===== config.mk =====
export PLATFORM = asap7
export DESIGN_NAME = cdb_arbiter
export DESIGN_NICKNAME = d
export VERILOG_FILES = /design/src/rtl/cdb_arbiter.sv
export SDC_FILE = /design/constraint.sdc
export NUM_CORES = 1
export LEC_CHECK = 0
export BUFFER_PORTS_ARGS = -buffer_cell BUFx2_ASAP7_75t_R
export CELL_PAD_IN_SITES_DETAIL_PLACEMENT = 1
export CELL_PAD_IN_SITES_GLOBAL_PLACEMENT = 2
export CORE_MARGIN = 1.2
export CORE_UTILIZATION = 33
export CORNER = BC
export CTS_CLUSTER_SIZE = 10
export DETAILED_ROUTE_END_ITERATION = 8
export GPL_TIMING_DRIVEN = 0
export PLACE_DENSITY_LB_ADDON = 0.1
export REMOVE_ABC_BUFFERS = 1
export SYNTH_ARGS = -nofsm -noshare
export SYNTH_HDL_FRONTEND = slang
export SYNTH_SLANG_ARGS = --single-unit

===== constraint.sdc =====
# times in ps, capacitances in fF
create_clock -name clk -period 830 [get_ports clk]
set_input_delay 83 -clock clk [delete_from_list [all_inputs] [get_ports clk]]
set_output_delay 83 -clock clk [all_outputs]
set_load 1 [all_outputs]

===== src/rtl/cdb_arbiter.sv =====
// Round-robin arbiter for the common data bus: picks one finished functional-unit
// result per cycle and holds it in a registered broadcast slot until it is acknowledged.
module cdb_arbiter #(
  parameter int                 NREQ   = 5,
  parameter int                 TAG_W  = 8,
  parameter int                 DATA_W = 32,
  parameter logic [TAG_W-1:0]   NO_TAG = 8'h7F
) (
  input  logic                     clk,
  input  logic                     rst,
  input  logic                     flush,
  input  logic [NREQ-1:0]          req_valid,
  input  logic [NREQ*TAG_W-1:0]    req_tag,
  input  logic [NREQ*DATA_W-1:0]   req_data,
  output logic [NREQ-1:0]          req_ready,
  output logic                     cdb_valid,
  output logic [TAG_W-1:0]         cdb_tag,
  output logic [DATA_W-1:0]        cdb_data,
  output logic [2:0]               cdb_src,
  input  logic                     cdb_ack,
  output logic [31:0]              conflict_cnt,
  output logic                     bad_tag
);

  localparam logic [3:0] NREQ_W4 = 4'(NREQ);
  localparam logic [2:0] LAST_IDX = 3'(NREQ - 1);

  logic [2:0]        rr_ptr_r;
  logic              cdb_valid_r;
  logic [TAG_W-1:0]  cdb_tag_r;
  logic [DATA_W-1:0] cdb_data_r;
  logic [2:0]        cdb_src_r;
  logic [31:0]       conflict_cnt_r;
  logic              bad_tag_r;

  logic              slot_free_s;
  logic              grant_found_s;
  logic [2:0]        grant_idx_s;
  logic [3:0]        scan_s;
  logic [NREQ-1:0]   req_ready_s;
  logic [TAG_W-1:0]  grant_tag_s;
  logic [DATA_W-1:0] grant_data_s;
  logic [3:0]        req_count_s;
  logic [2:0]        next_ptr_s;

  assign slot_free_s = (!cdb_valid_r || cdb_ack) && !flush;
  assign next_ptr_s  = (grant_idx_s == LAST_IDX) ? 3'd0 : grant_idx_s + 3'd1;

  // Scan requesters starting at rr_ptr, wrapping at NREQ-1, and keep the first hit.
  always_comb begin
    grant_found_s = 1'b0;
    grant_idx_s   = 3'd0;
    scan_s        = 4'd0;
    for (int k = 0; k < NREQ; k++) begin
      scan_s = {1'b0, rr_ptr_r} + 4'(k);
      if (scan_s >= NREQ_W4) begin
        scan_s = scan_s - NREQ_W4;
      end else begin
        scan_s = scan_s;
      end
      if (slot_free_s && !grant_found_s && req_valid[scan_s[2:0]]) begin
        grant_found_s = 1'b1;
        grant_idx_s   = scan_s[2:0];
      end else begin
        grant_found_s = grant_found_s;
      end
    end
  end

  // One-hot grant plus the winner's tag/data; also counts concurrent requests.
  always_comb begin
    req_ready_s  = '0;
    grant_tag_s  = '0;
    grant_data_s = '0;
    req_count_s  = 4'd0;
    for (int i = 0; i < NREQ; i++) begin
      req_count_s = req_count_s + {3'b000, req_valid[i]};
      if (grant_found_s && (grant_idx_s == 3'(i))) begin
        req_ready_s[i] = 1'b1;
        grant_tag_s    = req_tag[i*TAG_W +: TAG_W];
        grant_data_s   = req_data[i*DATA_W +: DATA_W];
      end else begin
        req_ready_s[i] = 1'b0;
      end
    end
  end

  // Broadcast slot and round-robin pointer; flush outranks both ack and grant.
  always_ff @(posedge clk or posedge rst) begin
    if (rst) begin
      cdb_valid_r <= 1'b0;
      cdb_tag_r   <= NO_TAG;
      cdb_data_r  <= '0;
      cdb_src_r   <= 3'd0;
      rr_ptr_r    <= 3'd0;
      bad_tag_r   <= 1'b0;
    end else if (flush) begin
      cdb_valid_r <= 1'b0;
    end else if (grant_found_s) begin
      rr_ptr_r <= next_ptr_s;
      if (grant_tag_s == NO_TAG) begin
        // Reserved tag: consume the request but never broadcast it.
        bad_tag_r <= 1'b1;
        if (cdb_ack) begin
          cdb_valid_r <= 1'b0;
        end else begin
          cdb_valid_r <= cdb_valid_r;
        end
      end else begin
        cdb_valid_r <= 1'b1;
        cdb_tag_r   <= grant_tag_s;
        cdb_data_r  <= grant_data_s;
        cdb_src_r   <= grant_idx_s;
      end
    end else if (cdb_ack) begin
      cdb_valid_r <= 1'b0;
    end else begin
      cdb_valid_r <= cdb_valid_r;
    end
  end

  // Saturating count of cycles with two or more requesters.
  always_ff @(posedge clk or posedge rst) begin
    if (rst) begin
      conflict_cnt_r <= 32'd0;
    end else if ((req_count_s >= 4'd2) && (conflict_cnt_r != 32'hFFFF_FFFF)) begin
      conflict_cnt_r <= conflict_cnt_r + 32'd1;
    end else begin
      conflict_cnt_r <= conflict_cnt_r;
    end
  end

  assign req_ready    = req_ready_s;
  assign cdb_valid    = cdb_valid_r;
  assign cdb_tag      = cdb_tag_r;
  assign cdb_data     = cdb_data_r;
  assign cdb_src      = cdb_src_r;
  assign conflict_cnt = conflict_cnt_r;
  assign bad_tag      = bad_tag_r;

endmodule


* Word-level counts from Yosys, hierarchy flattened
Cells that the tools add are included.
Cells by class: add/sub/neg operators 15, $lt $le $gt $ge 11, eq/ne operators 6, multiplexer cells 45, bitwise gates (word level) 2, reductions and logical operators 27
Operator list (number):
- 32-bit two-way mux | 5
- 8-bit two-way mux | 5
- 3-bit two-way mux | 11
- 32-bit by 1-bit adder with 32-bit output, second input constant | 1
- 32-bit inequality test, second input constant | 1
- 3-bit by 4-bit less-than comparator with 1-bit output, second input constant | 5
- 1-bit two-way mux | 19
- 4-bit by 3-bit greater-or-equal comparator with 1-bit output, second input constant | 4
- 1-bit logical AND | 16
- 1-bit binary-select mux with 3-bit select | 5
- 3-bit subtractor, second input constant | 5
- 3-bit by 2-bit adder with 4-bit output, second input constant | 2
- 8-bit by 7-bit == test with 1-bit output, second input constant | 1
- 3-bit by 2-bit == test with 1-bit output, second input constant | 2
- 1-bit logical NOT | 6
- 3-bit AND reduction | 2
- 3-bit by 1-bit adder with 4-bit output | 1
- 3-bit by 1-bit adder with 4-bit output, second input constant | 1
- 3-bit by 3-bit adder with 4-bit output, second input constant | 1
- 4-bit by 1-bit adder with 4-bit output | 1
- 4-bit by 2-bit greater-or-equal comparator with 1-bit output, second input constant | 1
- 2-bit by 1-bit adder with 3-bit output | 1
- 3-bit by 1-bit adder with 3-bit output, second input constant | 1
- 3-bit by 1-bit == test with 1-bit output, second input constant | 1
- 7 further kinds | 8
Storage, ports and cells: register bits after elaboration 80, input port bits 209, output and inout bits 82, logic and storage cells 113

* Longest topological paths before layout
Gate-level depths: netlist of run 1.
depth after elaboration 33, gate-level depth with buffers 20, mapped depth without buffers 13

* Worst setup path after synthesis of run 1
No wires, ideal clock.
path kind in2reg, start point in req_valid[2], end point reg cdb_data_r[10], in the netlist cdb_data[10], setup time 15.4 ps, data arrival time 457.7 ps, required time 814.6 ps, setup slack 356.9 ps, stages 19, buffers on the path 6, cells stage by stage BUFx2 INVx1 MAJx2 AO221x1 AOI221x1 OR4x1 BUFx3 AOI21x1 AO221x2 OR2x2 BUFx3 OR4x1 AOI221x1 OA211x2 BUFx6f AO21x2 BUFx12f BUFx12f AOI22x1
Between the ends: word-level cells in the longest chain between the ends 30, elaborated cells on any way between the ends 56, classes of those cells eq/ne: 5; mux: 30; bitwise: 1; reduce/logical: 20
Ends and longest elaborated chain:
- from (decl) | line 12 | input logic [NREQ-1:0] req_valid,
- 1-bit binary-select mux with 3-bit select | line 61 | if (slot_free_s && !grant_found_s && req_valid[scan_s[2:0]]) begin
- 1-bit two-way mux (implied by the code) | line 61
- 1-bit logical AND | line 61
- 1-bit two-way mux | line 61
- 1-bit logical NOT | line 61
- 1-bit logical AND (2 in series) | line 61
- 1-bit two-way mux | line 61
- 1-bit logical NOT | line 61
- [... 8 more ...]
- 1-bit logical AND (2 in series) | line 61
- 3-bit two-way mux | line 61
- 3-bit logical NOT | line 78 | if (grant_found_s && (grant_idx_s == 3'(i))) begin
- 1-bit logical AND | line 78
- 8-bit two-way mux (5 in series) | line 78
- 8-bit by 7-bit == test with 1-bit output | line 101 | if (grant_tag_s == NO_TAG) begin
- 1-bit NOT (no line)
- 3-bit AND reduction (no line)
- to (signal assigned) | line 112 | cdb_data_r <= grant_data_s;
- to (decl) | line 31 | logic [DATA_W-1:0] cdb_data_r;
Parallel ways exist; a longest one is shown, timed or not. The select of a mux whose other input is x is not followed. A chain may end at the register's enable or synchronous reset.

* Worst setup path after layout of run 1
start point reg rr_ptr_r[0], end point reg cdb_data_r[4], in the netlist cdb_data[4]
Between the ends: word-level cells in the longest chain between the ends 32, elaborated cells on any way between the ends 75, classes of those cells add/sub: 9; order compare: 5; eq/ne: 5; mux: 35; bitwise: 1; reduce/logical: 20
Ends and longest elaborated chain:
- from (decl) | line 28 | logic [2:0] rr_ptr_r;
- from (signal assigned) | line 100 | rr_ptr_r <= next_ptr_s;
- parallel branches: the longest is 32 deep, another holds 3-bit by 1-bit adder with 4-bit output
Parallel ways; which one is timed is not known. The select of a mux whose other input is x is not followed.

==> impl_metrics.tcl, run 1 <==
set metrics [dict create \
    maxSlewHeadroom 0.149 \
    finalSetupViolCount 0 \
    ant_nets 0 \
    areaGrowthSynthToFinish_pct 28.9 \
    worst_clock_skew_ps 4.51 \
    period_share 0.933 \
    dieArea_um2 363 \
    powerDensity_mw_per_mm2 13100 \
    drt-total-wl_um 2850 \
    drive_gt1_frac 0.436 \
    diodes 0 \
    m3_length_um 1230 \
    io_buffer_count 290 \
    ioPinCount 291 \
    post-cts-setup-buffer-count 0 \
    seq_area_um2 30.3 \
    hold_violations 0 \
    avgRoutedWirePerCell_um 2.48 \
    postLayoutCoreUtil 0.432 \
    start_util 0.336 \
    chipHeight_um 19.1 \
    required_ps 864 \
    clk_pin_slew_worst_paths_ps 23 \
    hpwl_um 2180 \
    cts_buffers 9 \
    synth_cell_type_count 43 \
    grt_use_total 0.0923 \
    yosys_warnings 1 \
    async_flop_share 1.00 \
    viasPerCell 7.09 \
    drc 0 \
    critPathKind "reg -> reg" \
    n_fill_cell 1886 \
    die_w_um 19.1 \
    synthesis.area_um2 91.6 \
    h-tree-depth 3 \
    grt_first_pass_wirelength_um 4280 \
    multiInputGateArea_um2 51.5 \
    status "complete, no violations" \
    clock_sinks 80 \
    core_area_um2 273 \
    grt_max_degree 51 \
    synth_top_flop_cell "DFFASRHQNx1" \
    clock_latency_ps 51 \
    r2r_start "rr_ptr_r[0]" \
    layout_min_cycle_time_ps 774 \
    fmax_mhz 1290 \
    hold_ws_ps 31.9 \
    finalNonFillerCells 1151 \
    grt_pass1_vias 7798 \
    root_buffer "BUFx4" \
    cts_max_path_buffers 2 \
    seq_area_frac_synth 0.331 \
    drtIter0Drc 269 \
    syn_area_per_cell_um2 0.131 \
    rsz0062_at_grt "false" \
    wl_m4_um 296 \
    post-place-cells 1135 \
    vias 8156 \
    std_cell_rows 61 \
    cts_tree "done" \
    maxCapViolations 0 \
    p_leak_nw 60.7 \
    crit_path_start_kind "flop" \
    first_pass_iters 4 \
    cp_max_fo 50 \
    nets 1234 \
    wl_m2_um 1120 \
    drv_slew 0 \
    worstHoldPathType "in -> async" \
    fin_setup_tns_ps 0 \
    syn_inst 697 \
    fin_area_um2 118 \
    grt_overflow_total 0 \
    peakVddDrop_mv 4.05 \
    arrival_ps 808 \
    ys_ff_latch 80 \
    dpl-instance-area_um2 115 \
    gp_congestion 0.537 \
    tightestPinTransition_ps 272 \
    worstSetupEndpointType "flop" \
    crit_path_start "rr_ptr_r[0]" \
]
==> cell usage after synthesis (all sizes together), types with 9 or more instances <==
| cell | instances | area share |
|---|---|---|
| INV | 94 | 0.045 |
| AOI22 | 34 | 0.054 |
| BUF | 57 | 0.063 |
| OR2 | 15 | 0.014 |
| OR3 | 32 | 0.031 |
| DFFASRHQN | 80 | 0.33 |
| AO32 | 37 | 0.047 |
| AO21 | 55 | 0.053 |
| NAND2 | 11 | 0.011 |
| AO221 | 39 | 0.062 |
| XNOR2 | 23 | 0.040 |
| AND3 | 21 | 0.020 |
| OA21 | 16 | 0.018 |
| AND2 | 59 | 0.056 |
| OAI21 | 9 | 0.011 |
| NOR2 | 45 | 0.044 |
| AND4 | 10 | 0.011 |
| OR4 | 15 | 0.017 |
| AOI21 | 9 | 0.011 |
==> layer usage <==
layer	part of all wire	vias to the layer above	global-route usage
M1	-	3070	-
M2	0.39	4402	0.207
M3	0.43	504	0.171
M4	0.10	180	0.0399
M5	0.072	0	0.0381
M6	0	0	0
M7	0	-	0
==> per-stage QoR <==
stage / setup WS (ps) / total power, mW
2_1_floorplan: 88.3 / 1.21
3_3_place_gp: -64.5 / 1.47
3_5_place_dp: -4.29 / 1.46
4_1_cts: 48.7 / 1.56
5_1_grt: 15.9 / 1.62
6_report: 55.8 / 1.55
==> placed cells by master (no fill, tap or decap), drive strengths merged, types with 10 or more instances in the layout <==
cell type and instances:
AND3 21, AO32 37, OR3 32, INV 97, DFFASRHQN 80, AOI22 34, NAND2 11, OR2 15
TIEHI 80, OR4 15, XNOR2 23, AND2 59, BUF 303, NOR2 45, OA21 16, AND4 10
AO21 55, AO221 39
==> where the power goes <==
part | switching (mW) | internal, mW
Sequential | 0.0629 | 0.242
Clock | 0.0658 | 0.0346
Combinational | 0.592 | 0.549
Total | 0.720 | 0.826
==> layout make-up <==
class	instances	share of cell area
inverter	94	0.0352
tie	80	0.0296
clock buffer	9	0.00778
tap	122	0.0301
clock inverter	7	0.0141
timing repair buffer	294	0.190
sequential	80	0.257
multi-input combinational	465	0.436
==> repair_timing <==
item / CTS / global route
endpoints found under the setup margin: 1 / 0
hold buffers: 0 / 0
gates resized for setup: 1 / 0
==> cells by family after synthesis <==
group,Yosys count,share of synthesized area
buffers and inverters,151,0.108
other,1,0.000477
xor gates and xnor gates,23,0.0403
adders and majority gates,3,0.00509
DFF,80,0.331
AOI/OAI and AO/OA,221,0.296
and+or+nand+nor,218,0.219
==> critical path: stages, from the launching register on <==
cell	delay, ps
DFFASRHQNx1	102
INVx2	49
AND2x2	24
AO221x1	21
AOI221x1	30
OR4x1	65
NOR3x1	15
OR4x1	115
NOR3x2	101
AO221x1	40
AND4x1	33
AO21x2	80
AOI22x1	30
==> worst paths after layout <==
kind,endpoint,slack (ps),cells past startpoint
max in group asynchronous,cdb_valid,723,4
min reg2reg,cdb_data[14],38,1
max reg2reg,cdb_data[4],56,12
max,cdb_data[4],56,12
min in group clk,cdb_data[14],38,1
min,cdb_data[22],32,2
==> registers in the layout, summed over array words and instances (netlist names) <==
| signal | flops |
|---|---|
| cdb_data | 32 |
| bad_tag | 1 |
| conflict_cnt | 32 |
| cdb_tag | 8 |
| rr_ptr_r | 3 |
| cdb_src | 3 |
| cdb_valid | 1 |
Power figures use the tool's default switching activity.
==> inputs of run 2 (changes only) <==
CORE_UTILIZATION = 34   (was 33)
CTS_BUF_LIST = BUFx2_ASAP7_75t_R   (was unset)
==> impl_metrics.tcl, run 2 (synthesis results as in run 1) <==
set metrics [dict create \
    path_buf_inv 1 \
    path_cells "INVx2 -> NAND2x1 -> AND3x1 -> AOI221x1 -> OR4x1 -> AOI21x1 -> AO221x2 -> OR2x2 -> NOR3x2 -> AO221x1 -> AND4x1 -> AO21x2 -> AOI22x1" \
    layout_min_cycle_time_ps 742 \
    cts_tree "done" \
    path_delay_family "simple AND/OR/NAND/NOR gates" \
    viasPerCell 7.12 \
    powerDensity_mw_per_mm2 13100 \
    maxCapViolations 0 \
    clk_pin_slew_worst_paths_ps 32 \
    finalSetupViolCount 0 \
    first_pass_iters 4 \
    worstSetupEndpointType "flop" \
    core_area_um2 265 \
    worst_clock_skew_ps 6.00 \
    crit_path_start_kind "flop" \
    hpwl_um 2160 \
    start_util 0.346 \
    clock_latency_ps 50 \
    h-tree-depth 3 \
    final_cell_mix "300 x BUFx2, 91 x INVx1, 80 x DFFASRHQNx1, 80 x TIEHIx1, 59 x AND2x2" \
    p_leak_nw 60.6 \
    mostFrequentLayoutCell "BUFx2" \
    critPathKind "reg -> reg" \
    gp_congestion 0.536 \
    dpl_worst_slack_ps -9.01 \
    vias 8190 \
    fin_ws_ps 87.6 \
    io_buffer_count 290 \
    grt_pass1_vias 7977 \
    std_cell_rows 60 \
    drc 0 \
    ant_nets 0 \
    n_fill_cell 1865 \
    maxSlewHeadroom 0.295 \
    drive_gt1_frac 0.437 \
    crit_slowest_cell "DFFASRHQNx1" \
    dpl-instance-area_um2 115 \
    chipHeight_um 18.8 \
    required_ps 862 \
    arrival_ps 775 \
    tightestPinTransition_ps 226 \
    avgRoutedWirePerCell_um 2.45 \
    hold_violations 0 \
    areaGrowthSynthToFinish_pct 27.9 \
    root_buffer "BUFx2" \
    m3_length_um 1260 \
    cp_max_fo 42 \
    drv_slew 0 \
    cts_max_path_buffers 2 \
    clock_sinks 80 \
    die_w_um 18.8 \
    status "complete, no violations" \
    grt_use_total 0.0940 \
    wl_m4_um 270 \
    grt_overflow_total 0 \
    drt-total-wl_um 2820 \
    peakVddDrop_mv 3.68 \
    post-place-cells 1133 \
    grt_max_degree 51 \
    totalPowerFinal_mw 1.54 \
    rsz0062_at_grt "false" \
    nets 1236 \
    wl_m2_um 1070 \
    ioPinCount 291 \
    diodes 0 \
    dieArea_um2 354 \
    post-cts-setup-buffer-count 0 \
    drtIter0Drc 178 \
    worstHoldPathType "in -> async" \
    finalNonFillerCells 1151 \
    cts_buffers 9 \
    grt_first_pass_wirelength_um 4330 \
    crit_path_max_incr_delay_ps 94 \
    period_share 0.894 \
    fin_area_um2 117 \
    fmax_mhz 1350 \
]
## run 2: cell count changes in the layout (fill, tap and decap cells not counted), sizes merged
| cell | before | now |
|---|---|---|
| CKINVDC | 4 | 0 |
| BUF | 303 | 306 |
| INV | 97 | 100 |
## run 2: path summary, 6_finish.rpt
check / startpoint / end / slack (ps) / depth (start not counted)
worst max-delay path: rr_ptr_r[2] / cdb_data[23] / 88 / 13
worst min-delay path: rst / cdb_data[5] / 27 / 2
worst max register to register: rr_ptr_r[2] / cdb_data[23] / 88 / 13
worst min register to register: cdb_data[3] / cdb_data[3] / 38 / 1
max in group asynchronous: rst / cdb_data[16] / 719 / 4
min in group clk: cdb_data[3] / cdb_data[3] / 38 / 1
## run 2: power breakdown
part           switching (mW)  internal, mW  total [mW]
Combinational           0.594         0.560        1.15
Sequential             0.0634         0.242       0.306
Clock                  0.0554        0.0211      0.0765
Total                   0.712         0.823        1.54
## run 2: layout make-up
cell class                      instances  area, um2  area share
Tie cell                               80       3.50      0.0299
Multi-Input combinational cell        465       51.5       0.440
Clock buffer                           10      0.729     0.00622
Tap cell                              120       3.50      0.0299
Clock inverter                          6      0.510     0.00435
Timing Repair Buffer                  296       22.9       0.196
Sequential cell                        80       30.3       0.259
Inverter                               94       4.16      0.0355
## run 2: per-layer routing
metal,track usage,share of wire,vias up
M5,0.0455,0.078,0
M2,0.207,0.38,4443
M6,0,0,0
M4,0.0337,0.096,180
M1,-,-,3074
M3,0.177,0.45,493
M7,0,0,-
## run 2: per-stage QoR
stage / util / TNS [ps] / hold WS (ps)
floorplan: - / 0 / 37.3
global placement: 0.430 / -1549 / 38.1
detailed placement: 0.435 / -9.01 / 38.5
CTS: 0.440 / 0 / 25.5
global route: 0.442 / 0 / 21.9
finish: 0.442 / 0 / 27.4
## run 2: timing repair
action / in CTS / in global routing
hold buffers: 0 / 0
endpoints found under the hold margin: 0 / 0
endpoints found under the setup margin: 20 / 0
gates resized for setup: 1 / 0
==> inputs of run 3 (changes only) <==
CORE_MARGIN = unset   (was 1.2)
==> impl_metrics.tcl, run 3 (synthesis results as in run 1) <==
set metrics [dict create \
    status "complete, no violations" \
    pwr-share-comb 0.744 \
    core_area_um2 265 \
    avgRoutedWirePerCell_um 2.44 \
    crit_path_start "rr_ptr_r[2]" \
    nets 1234 \
    ioPinCount 291 \
    hold_ws_ps 37.7 \
    internal-power_mw 0.813 \
    min_from "cdb_data[19]" \
    layout_min_cycle_time_ps 784 \
    final_cell_mix "299 x BUFx2, 91 x INVx1, 80 x DFFASRHQNx1, 80 x TIEHIx1, 59 x AND2x2" \
    mostFrequentLayoutCell "BUFx2" \
    hold_violations 0 \
    first_pass_iters 4 \
    maxCapViolations 0 \
    fmax_mhz 1270 \
    cts_tree "done" \
    root_buffer "BUFx2" \
    grt_use_total 0.0964 \
    p_clk_frac 0.056 \
    hpwl_um 2090 \
    std_cell_rows 60 \
    dpl-instance-area_um2 115 \
    io_buffer_count 290 \
    cts_buffers 9 \
    rsz0062_at_grt "false" \
    drt-total-wl_um 2800 \
    drtIter0Drc 257 \
    cp_max_fo 50 \
    r2r_start "rr_ptr_r[2]" \
    drv_slew 0 \
    worst_clock_skew_ps 6.40 \
    crit_path_start_kind "flop" \
    period_share 0.945 \
    n_fill_cell 1863 \
    grt_pass1_vias 7757 \
    drc 0 \
    clock_sinks 80 \
    maxSlewHeadroom 0.141 \
    start_util 0.346 \
    use_m3 0.174 \
    wl_m2_um 1090 \
    worstHoldPathCells 1 \
    viasPerCell 7.08 \
    grtUsagem4 0.0331 \
    dieArea_um2 339 \
    drive_gt1_frac 0.436 \
    grt_overflow_total 0 \
    clk_pin_slew_worst_paths_ps 36 \
    powerDensity_mw_per_mm2 13000 \
    chipHeight_um 18.4 \
    p_leak_nw 60.3 \
    p_sw_frac 0.469 \
    required_ps 865 \
    worstHoldPathType "reg -> reg" \
    hold_buffers 0 \
    rr_worst_depth 12 \
    wl_m4_um 271 \
    gp_congestion 0.552 \
    cts_resized 1 \
    vias 8130 \
    peakVddDrop_mv 3.43 \
    worstSetupEndpointType "flop" \
    grt_max_degree 51 \
    fin_area_um2 117 \
    p_sw_mw 0.719 \
    die_w_um 18.4 \
    m3_length_um 1200 \
    grt_first_pass_wirelength_um 4200 \
    post-cts-setup-buffer-count 0 \
    clock_latency_ps 52 \
    seq_power_share 0.199 \
    critPathKind "reg -> reg" \
    arrival_ps 820 \
    tightestPinTransition_ps 275 \
    diodes 0 \
    top_usage_layer "M2" \
    h-tree-depth 3 \
    ant_nets 0 \
    areaGrowthSynthToFinish_pct 28.2 \
    finalSetupViolCount 0 \
    cts_max_path_buffers 2 \
    grt.m2_usage 0.222 \
]
## run 3: final timing paths
path | end | slack (ps)
worst max-delay path | cdb_data[10] | 46
worst min-delay path | cdb_data[19] | 38
worst max register to register | cdb_data[10] | 46
worst min register to register | cdb_data[19] | 38
max in group asynchronous | cdb_tag[4] | 678
min in group asynchronous | cdb_data[3] | 44
## run 3: routing by layer
layer / vias to the layer above / share of wire
M7: - / 0
M6: 0 / 0
M5: 0 / 0.085
M4: 185 / 0.097
M3: 486 / 0.43
M2: 4388 / 0.39
M1: 3071 / -
## run 3: power groups by stage
stage / registers [mW] / logic (mW) / clock network, mW
floorplan: 0.303 / 0.911 / 0
global placement: 0.311 / 1.16 / 0
detailed placement: 0.311 / 1.14 / 0
CTS: 0.306 / 1.15 / 0.0882
global route: 0.311 / 1.20 / 0.0927
finish: 0.305 / 1.14 / 0.0860
## run 3: worst max-delay path, cell delays in order, from the launching register on
cell and delay (ps):
DFFASRHQNx1 95, INVx2 50, NAND2x1 35, AND3x1 26
AOI221x1 27, OR4x1 66, NOR3x1 15, OR4x1 121
NOR3x2 104, AO221x1 40, AND4x1 32, AO21x2 81
AOI22x1 29
## run 3: layout make-up
class	instances	area, um2	share of cell area
Clock buffer	9	0.656	0.00559
Clock inverter	7	1.37	0.0117
Inverter	94	4.16	0.0354
Multi-Input combinational cell	465	51.5	0.439
Sequential cell	80	30.3	0.258
Tap cell	120	3.50	0.0298
Tie cell	80	3.50	0.0298
Timing Repair Buffer	294	22.4	0.191
## run 3: through the flow
stage	worst slack, ps	util	power, mW	TNS [ps]	cells
after floorplan	88.3	-	1.21	0	719
after global placement	-62.3	0.430	1.47	-1585	1129
after detailed placement	-3.36	0.435	1.45	-3.36	1133
after CTS	46.1	0.443	1.54	0	1149
after global routing	6.67	0.443	1.60	0	1149
final	45.7	0.443	1.53	0	1149
